===== config.mk =====
export PLATFORM = ihp-sg13g2
export DESIGN_NAME = sipo_frame_ctrl
export DESIGN_NICKNAME = d
export VERILOG_FILES = /design/src/rtl/sipo_ctrl_pkg.sv /design/src/rtl/sipo_shift_core.sv /design/src/rtl/sipo_frame_ctrl.sv
export SDC_FILE = /design/constraint.sdc
export NUM_CORES = 1
export LEC_CHECK = 0
export ABC_AREA = 1
export BUFFER_PORTS_ARGS = -buffer_cell sg13g2_buf_1
export CAP_MARGIN = 20
export CORE_AREA = 20 20 83 86
export CTS_BUF_LIST = sg13g2_buf_8 sg13g2_buf_16
export CTS_CLUSTER_DIAMETER = 120
export DETAILED_ROUTE_END_ITERATION = 12
export DIE_AREA = 0 0 103 106
export PLACE_DENSITY_LB_ADDON = 0.25
export SLEW_MARGIN = 20
export SYNTH_ARGS = -nofsm -noshare
export SYNTH_HDL_FRONTEND = slang
export SYNTH_SLANG_ARGS = --single-unit

===== constraint.sdc =====
create_clock -name clk -period 1 [get_ports clk]
set_input_delay 0.1 -clock clk [delete_from_list [all_inputs] [get_ports clk]]
set_output_delay 0.1 -clock clk [all_outputs]
set_load 0.03 [all_outputs]

===== src/rtl/sipo_ctrl_pkg.sv =====
// Shared types and constants for the SIPO frame sequencer.
// Optional parity state is enabled with the PARITY_CHECK_EN macro.
package sipo_ctrl_pkg;

  localparam int STATE_W = 2;

  typedef enum logic [STATE_W-1:0] {
    IDLE  = 2'd0,
    SHIFT = 2'd1,
    PAR   = 2'd2,
    HOLD  = 2'd3
  } state_t;

  localparam logic PARITY_EVEN = 1'b0;

  function automatic logic is_busy(input state_t s);
    return s != IDLE;
  endfunction

endpackage


===== src/rtl/sipo_shift_core.sv =====
// MSB-first serial-in/parallel-out shift register with synchronous clear.
module sipo_shift_core #(
  parameter int N = 4
) (
  input  logic         clk,
  input  logic         rst_n,
  input  logic         clear_i,
  input  logic         shift_en_i,
  input  logic         ser_i,
  output logic [N-1:0] q_o
);

  logic [N-1:0] q_q;

  always_ff @(posedge clk or negedge rst_n) begin
    if (!rst_n) begin
      q_q <= '0;
    end else if (clear_i) begin
      q_q <= '0;
    end else if (shift_en_i) begin
      q_q <= {q_q[N-2:0], ser_i};
    end
  end

  assign q_o = q_q;

endmodule


===== src/rtl/sipo_frame_ctrl.sv =====
// Frame sequencer: counts N serial bits into the shift core and presents the word
// on a valid/ready port. Define PARITY_CHECK_EN to add a trailing even-parity bit.
module sipo_frame_ctrl
  import sipo_ctrl_pkg::*;
#(
  parameter int N = 4
) (
  input  logic         clk,
  input  logic         rst,
  input  logic         start,
  input  logic         abort,
  input  logic         ser_in,
  input  logic         ser_valid,
  input  logic         out_ready,
  output logic [N-1:0] out_data,
  output logic         out_valid,
  output logic         busy,
  output logic         overrun,
  input  logic         clr_ovr,
  output logic         par_err
);

  localparam int CNT_W = $clog2(N);

  state_t           state_q;
  logic [CNT_W-1:0] cnt_q;
  logic [N-1:0]     out_data_q;
  logic             out_valid_q;
  logic             busy_q;
  logic             overrun_q;
  logic [N-1:0]     sr;

  logic accept;
  logic take_start;
  logic shift_en;
  logic last_bit;
  logic ovr_set;

  always_comb begin
    accept     = (state_q == HOLD) && out_valid_q && out_ready;
    take_start = start && ((state_q == IDLE) || accept);
    shift_en   = (state_q == SHIFT) && ser_valid && !abort;
    last_bit   = shift_en && (cnt_q == CNT_W'(N - 1));
    // An abort in SHIFT/PAR swallows a same-cycle start without flagging it.
    ovr_set    = start && !take_start && is_busy(state_q)
                 && !(abort && ((state_q == SHIFT) || (state_q == PAR)));
  end

  sipo_shift_core #(.N(N)) u_core (
    .clk        (clk),
    .rst_n      (rst),
    .clear_i    (take_start),
    .shift_en_i (shift_en),
    .ser_i      (ser_in),
    .q_o        (sr)
  );

`ifdef PARITY_CHECK_EN
  logic par_err_q;
`else
  logic sr_msb_unused;
  assign sr_msb_unused = sr[N-1];
`endif

  always_ff @(posedge clk or negedge rst) begin
    if (!rst) begin
      state_q     <= IDLE;
      cnt_q       <= '0;
      out_data_q  <= '0;
      out_valid_q <= 1'b0;
      busy_q      <= 1'b0;
      overrun_q   <= 1'b0;
`ifdef PARITY_CHECK_EN
      par_err_q   <= 1'b0;
`endif
    end else begin
      if (clr_ovr) begin
        overrun_q <= 1'b0;
      end else if (ovr_set) begin
        overrun_q <= 1'b1;
      end

      unique case (state_q)
        IDLE: begin
          if (start) begin
            state_q <= SHIFT;
            cnt_q   <= '0;
            busy_q  <= 1'b1;
`ifdef PARITY_CHECK_EN
            par_err_q <= 1'b0;
`endif
          end
        end
        SHIFT: begin
          if (abort) begin
            state_q <= IDLE;
            cnt_q   <= '0;
            busy_q  <= 1'b0;
          end else if (ser_valid) begin
            if (last_bit) begin
`ifdef PARITY_CHECK_EN
              state_q <= PAR;
`else
              out_data_q  <= {sr[N-2:0], ser_in};
              out_valid_q <= 1'b1;
              state_q     <= HOLD;
`endif
            end else begin
              cnt_q <= cnt_q + CNT_W'(1);
            end
          end
        end
`ifdef PARITY_CHECK_EN
        PAR: begin
          if (abort) begin
            state_q <= IDLE;
            cnt_q   <= '0;
            busy_q  <= 1'b0;
          end else if (ser_valid) begin
            out_data_q  <= sr;
            par_err_q   <= (^{sr, ser_in}) != PARITY_EVEN;
            out_valid_q <= 1'b1;
            state_q     <= HOLD;
          end
        end
`endif
        HOLD: begin
          if (out_ready) begin
            out_valid_q <= 1'b0;
            if (start) begin
              state_q <= SHIFT;
              cnt_q   <= '0;
`ifdef PARITY_CHECK_EN
              par_err_q <= 1'b0;
`endif
            end else begin
              state_q <= IDLE;
              busy_q  <= 1'b0;
            end
          end
        end
        default: begin
          state_q <= IDLE;
          busy_q  <= 1'b0;
        end
      endcase
    end
  end

  assign out_data  = out_data_q;
  assign out_valid = out_valid_q;
  assign busy      = busy_q;
  assign overrun   = overrun_q;
`ifdef PARITY_CHECK_EN
  assign par_err   = par_err_q;
`else
  assign par_err   = 1'b0;
`endif

endmodule


==> results of run 1 <==
synth_stat cells:
cell / n
nor2_1: 17
buf_1: 1
inv_1: 11
nor3_1: 3
nand2_1: 20
nor2_2: 1
tielo: 1
nand3_1: 5
nor2b_1: 1
dfrbpq_1: 14
buf_4: 1
a21oi_1: 8
o21ai_1: 5
inv_4: 1
nand2_2: 1
metrics by stage:
stage                     hold slack (ns)  setup WS, ns
final                              0.0859         0.106
after detailed placement            0.220        0.0693
after global routing               0.0860        0.0240
after floorplan                     0.153         0.169
after CTS                          0.0826        0.0543
after global placement              0.215         0.115
worst paths after layout:
path,end,slack (ns)
max in group asynchronous,out_data[2],0.57
min reg2reg,out_data[3],0.28
min in group asynchronous,state_q[0],0.31
min,overrun,0.09
max,out_data[0],0.11
max reg2reg,out_data[0],0.11
cell usage in the layout (no fill, tap or decap), drive strengths merged:
master,count
a21oi,8
buf,21
dfrbpq,14
inv,12
nand2,21
nand3,5
nor2,18
nor2b,1
nor3,3
o21ai,5
tielo,1
kinds of logic after synthesis:
kind of cell | count (synthesis) | synth area share
flops | 14 | 0.538
other cells | 1 | 0.00569
simple gates | 48 | 0.292
compound gates | 13 | 0.0925
buf+inv | 14 | 0.0725
area by class of cell:
type,instances,share of cell area
Inverter,12,0.0477
Tie cell,1,0.00490
Sequential cell,14,0.464
Multi-Input combinational cell,61,0.335
Clock buffer,3,0.0477
Timing Repair Buffer,18,0.100
repair_timing:
item / 4_1_cts / 5_1_grt
endpoints found under the setup margin: 0 / 8
gates resized for setup: 0 / 4
hold buffers: 0 / 0
endpoints found under the hold margin: 0 / 0
state kept, by name (all words and copies together) (netlist names):
register,count
busy,1
cnt_q,2
out_data,4
out_valid,1
overrun,1
state_q,2
u_core.q_o,3
routing by layer:
layer	wire (um)	up-vias	part of all wire	global-route usage
Metal3	858	6	0.41	0.0441
Metal1	-	327	-	-
Metal5	0	-	0	0
Metal4	37	0	0.018	0
Metal2	1200	232	0.57	0.0837
power breakdown:
part / switching [mW] / internal (mW)
Combinational: 0.228 / 0.118
Clock: 0.124 / 0.221
Sequential: 0.0623 / 0.951
Total: 0.414 / 1.29
==> out/results.ini, run 1 <==
[worst_setup_path]
rr_worst_depth=5
critPathLaunchType=flop
cp.arrival_ns=0.89
cp_max_fo=7
critical_path.startpoint=state_q[0]
path_cells=nand2_2 > nor2_2 > nand3_1 > buf_1 > o21ai_1
slowest_stage=dfrbpq_2
cp_data_required_time_ns=1.00
worstSetupPathType=flop to flop
worst-path-buf-inv=1
worst_setup_path_end_kind=flop
crit_family=simple AND/OR/NAND/NOR gates
slowest_delay_ns=0.22
reg2reg_from=state_q[0]
path_depth=5

[placement]
postPlaceCellArea_sq_mm=0.00140
place_inst=106
portBuffers=14
dp_hpwl_mm=1.72
gp_congestion=0.489

[layout]
stdcell_count=109
drive_gt1_frac=0.101
utilization=0.393
postLayoutCellArea_sq_mm=0.00148
syn2layout_area_growth_pct=16.2
n_antenna_cell=0
multi_input_area_sq_um=497
regArea_sq_um=688
final.fill_count=257
final_net_count=119

[die]
pin_count=16
start_util=0.338
coreArea_sq_mm=0.00377
rows=16
tap_cells=0
fp.dieW_um=103
die_h_um=106
die-area_sq_mm=0.0109

[detailed_routing]
wire_per_inst_um=19.2
routed_wl_mm=2.10
vias=565
drtPass1Iterations=4
first_iter_violations=22
post-route-drc-count=0
vias_per_cell=5.18
ant_nets=0

[timing]
layout_min_cycle_time_ns=0.894
tightest_slew_ns=0.203
hold_violations=0
rsz0062_at_grt=false
maxSlewHeadroom=0.919
fin_skew_ns=0.000586
tns_ns=0
fmaxAchievable_mhz=1120
setup_viol=0
maxSlewViolCount=0
fanout_violations=0
finalCritPeriodShare=0.894

[global_routing]
grt_pass1_vias=639
grt_overflow=0
antenna_found_initial=0
grt_use_total=0.0304
grt_max_degree=9
grt_first_pass_wirelength_mm=3.64

[synth]
seq_area_frac_synth=0.538
synthDominantCellAreaShare=0.538
synth-seq-cells=14
synthCells=90
synth_area_leaders=dfrbpq_1, nand2_1, nor2_1
yosysTopAreaCell=dfrbpq_1
synth_warnings=1
synthesis.area_sq_mm=0.00128
syn_nets=98
syn_area_per_cell_sq_um=14.2
yosysUniqueCellTypes=15

[power]
pwr_density_cell_mw_per_mm2=1150
p_total_mw=1.70
peakVddDrop_mv=9.10
p_leak_nw=146

[min_path]
min_path_cells=2
holdCritPathClass=input pin to flop
holdCritStartpoint=clr_ovr

[clock_tree]
path_clk_slew_ns=0.03
clkSinkCount=14
clock_latency_ns=0.13
cts_buffers=3
post-cts-setup-buffer-count=0
cts_tree=done
h-tree-depth=1
root_buffer=buf_8
cts_buffer_depth=2

[flow_run]
maxCapViolCount=0

[run_status]
status=finished clean

No activity file was read; power rests on OpenSTA's default activity.
==> inputs of run 2 (changes only) <==
--- a/config.mk
+++ b/config.mk
@@ -13,6 +13,7 @@
 export CTS_CLUSTER_DIAMETER = 120
 export DETAILED_ROUTE_END_ITERATION = 12
 export DIE_AREA = 0 0 103 106
+export GPL_TIMING_DRIVEN = 0
 export PLACE_DENSITY_LB_ADDON = 0.25
 export SLEW_MARGIN = 20
 export SYNTH_ARGS = -nofsm -noshare
==> out/results.ini, run 2 (synthesis results as in run 1) <==
[power]
p_leak_nw=142
peakVddDrop_mv=7.64
p_seq_frac=0.596
power_frac_comb=0.201
netSwitchingPower_mw=0.410
p_total_mw=1.70
pwr-share-clk=0.203
p_int_mw=1.29
pwr_density_cell_mw_per_mm2=1120
sw_frac_of_total=0.241

[die]
fp.dieW_um=103
coreArea_sq_mm=0.00377
start_util=0.338
die_h_um=106
pin_count=16
tap_cells=0
rows=16
die-area_sq_mm=0.0109

[worst_setup_path]
cp_max_fo=8
worst_setup_path_end_kind=flop
cp_data_required_time_ns=1.00
cp.arrival_ns=0.90
critPathLaunchType=flop
worstSetupPathType=flop to flop
rr_worst_depth=7

[run_status]
status=finished clean

[detailed_routing]
first_iter_violations=22
routed_wl_mm=2.12
post-route-drc-count=0
drtPass1Iterations=3
vias_per_cell=5.08
wire_per_inst_um=18.5
ant_nets=0
vias=584

[timing]
setup_viol=0
fmaxAchievable_mhz=1110
hold_violations=0
maxSlewViolCount=0
hold_ws_ns=0.0801
fanout_violations=0
tns_ns=0
fin_ws_ns=0.101
tightest_slew_ns=0.228
layout_min_cycle_time_ns=0.899
fin_skew_ns=0.000494
rsz0062_at_grt=true
finalCritPeriodShare=0.899
maxSlewHeadroom=0.909

[layout]
postLayoutCellArea_sq_mm=0.00152
final_net_count=125
final_common_cell=buf_1
layout_common_cells=buf_1, nand2_1, nor2_1
largest_reg_flops=4
final.fill_count=272
regArea_sq_um=689
n_antenna_cell=0
utilization=0.403
drive_gt1_frac=0.0957
stdcell_count=115
multi_input_area_sq_um=494
syn2layout_area_growth_pct=19.2

[placement]
postPlaceCellArea_sq_mm=0.00140
portBuffers=14
dp_hpwl_mm=1.69
post-place-ws_ns=-0.148
place_inst=107
gp_congestion=0.488

[clock_tree]
path_clk_slew_ns=0.03
h-tree-depth=1
clkSinkCount=14
clock_latency_ns=0.13
cts_buffer_depth=2
root_buffer=buf_8
cts_buffers=3
postCtsHoldBufs=0
cts_tree=done

[global_routing]
grt_first_pass_wirelength_mm=3.59
grt_overflow=0
grt_pass1_vias=618
grt_use_total=0.0302
antenna_found_initial=0
grt_max_degree=9

[flow_run]
maxCapViolCount=0

[min_path]
min_path_cells=2
holdCritPathClass=input pin to flop

run 2: changes by cell type in the layout (fill, tap and decap cells not counted):
cell      delta
nor2_2       -1
dfrbpq_1     -1
buf_1        +6
buf_4        +2
dfrbpq_2     +1
buf_2        -1
nor2_1       +1
buf_8        -1
run 2: layout make-up:
type                    count  share of cell area
clock buffers               3              0.0465
multi-input cells          61               0.325
flip-flops and latches     14               0.453
plain buffers               2              0.0143
tie cells                   1             0.00477
repair buffers             22               0.110
inverters                  12              0.0465
run 2: path summary, 6_finish.rpt:
path | slack [ns] | from | endpoint
max | 0.10 | state_q[1] | out_data[0]
min | 0.08 | clr_ovr | overrun
max reg2reg | 0.10 | state_q[1] | out_data[0]
min reg2reg | 0.28 | busy | busy
max in group asynchronous | 0.58 | rst | cnt_q[0]
min in group asynchronous | 0.34 | rst | u_core.q_o[1]
run 2: repair_timing:
item / in CTS / in global routing
endpoints found under the setup margin: 5 / 7
pin swaps: 2 / 3
gates resized for setup: 3 / 2
setup buffers: 2 / 3
run 2: power groups by stage:
| stage | registers (mW) | logic (mW) | clock network, mW |
|---|---|---|---|
| floorplan | 1.06 | 0.196 | 0 |
| global placement | 1.02 | 0.334 | 0 |
| detailed placement | 1.02 | 0.339 | 0 |
| CTS | 1.02 | 0.348 | 0.355 |
| global route | 1.03 | 0.397 | 0.377 |
| finish | 1.01 | 0.342 | 0.344 |
run 2: critical path: stages (launching register included):
cell,delay (ns)
dfrbpq_2,0.21
inv_4,0.03
nand2_2,0.07
nor2_2,0.06
nand3_1,0.11
buf_4,0.11
buf_4,0.09
o21ai_1,0.08
run 2: routing by layer:
metal	track usage	vias up	routed length, um
Metal1	-	343	-
Metal2	0.0805	239	1250
Metal3	0.0458	2	864
Metal4	0	0	8
Metal5	0	-	0
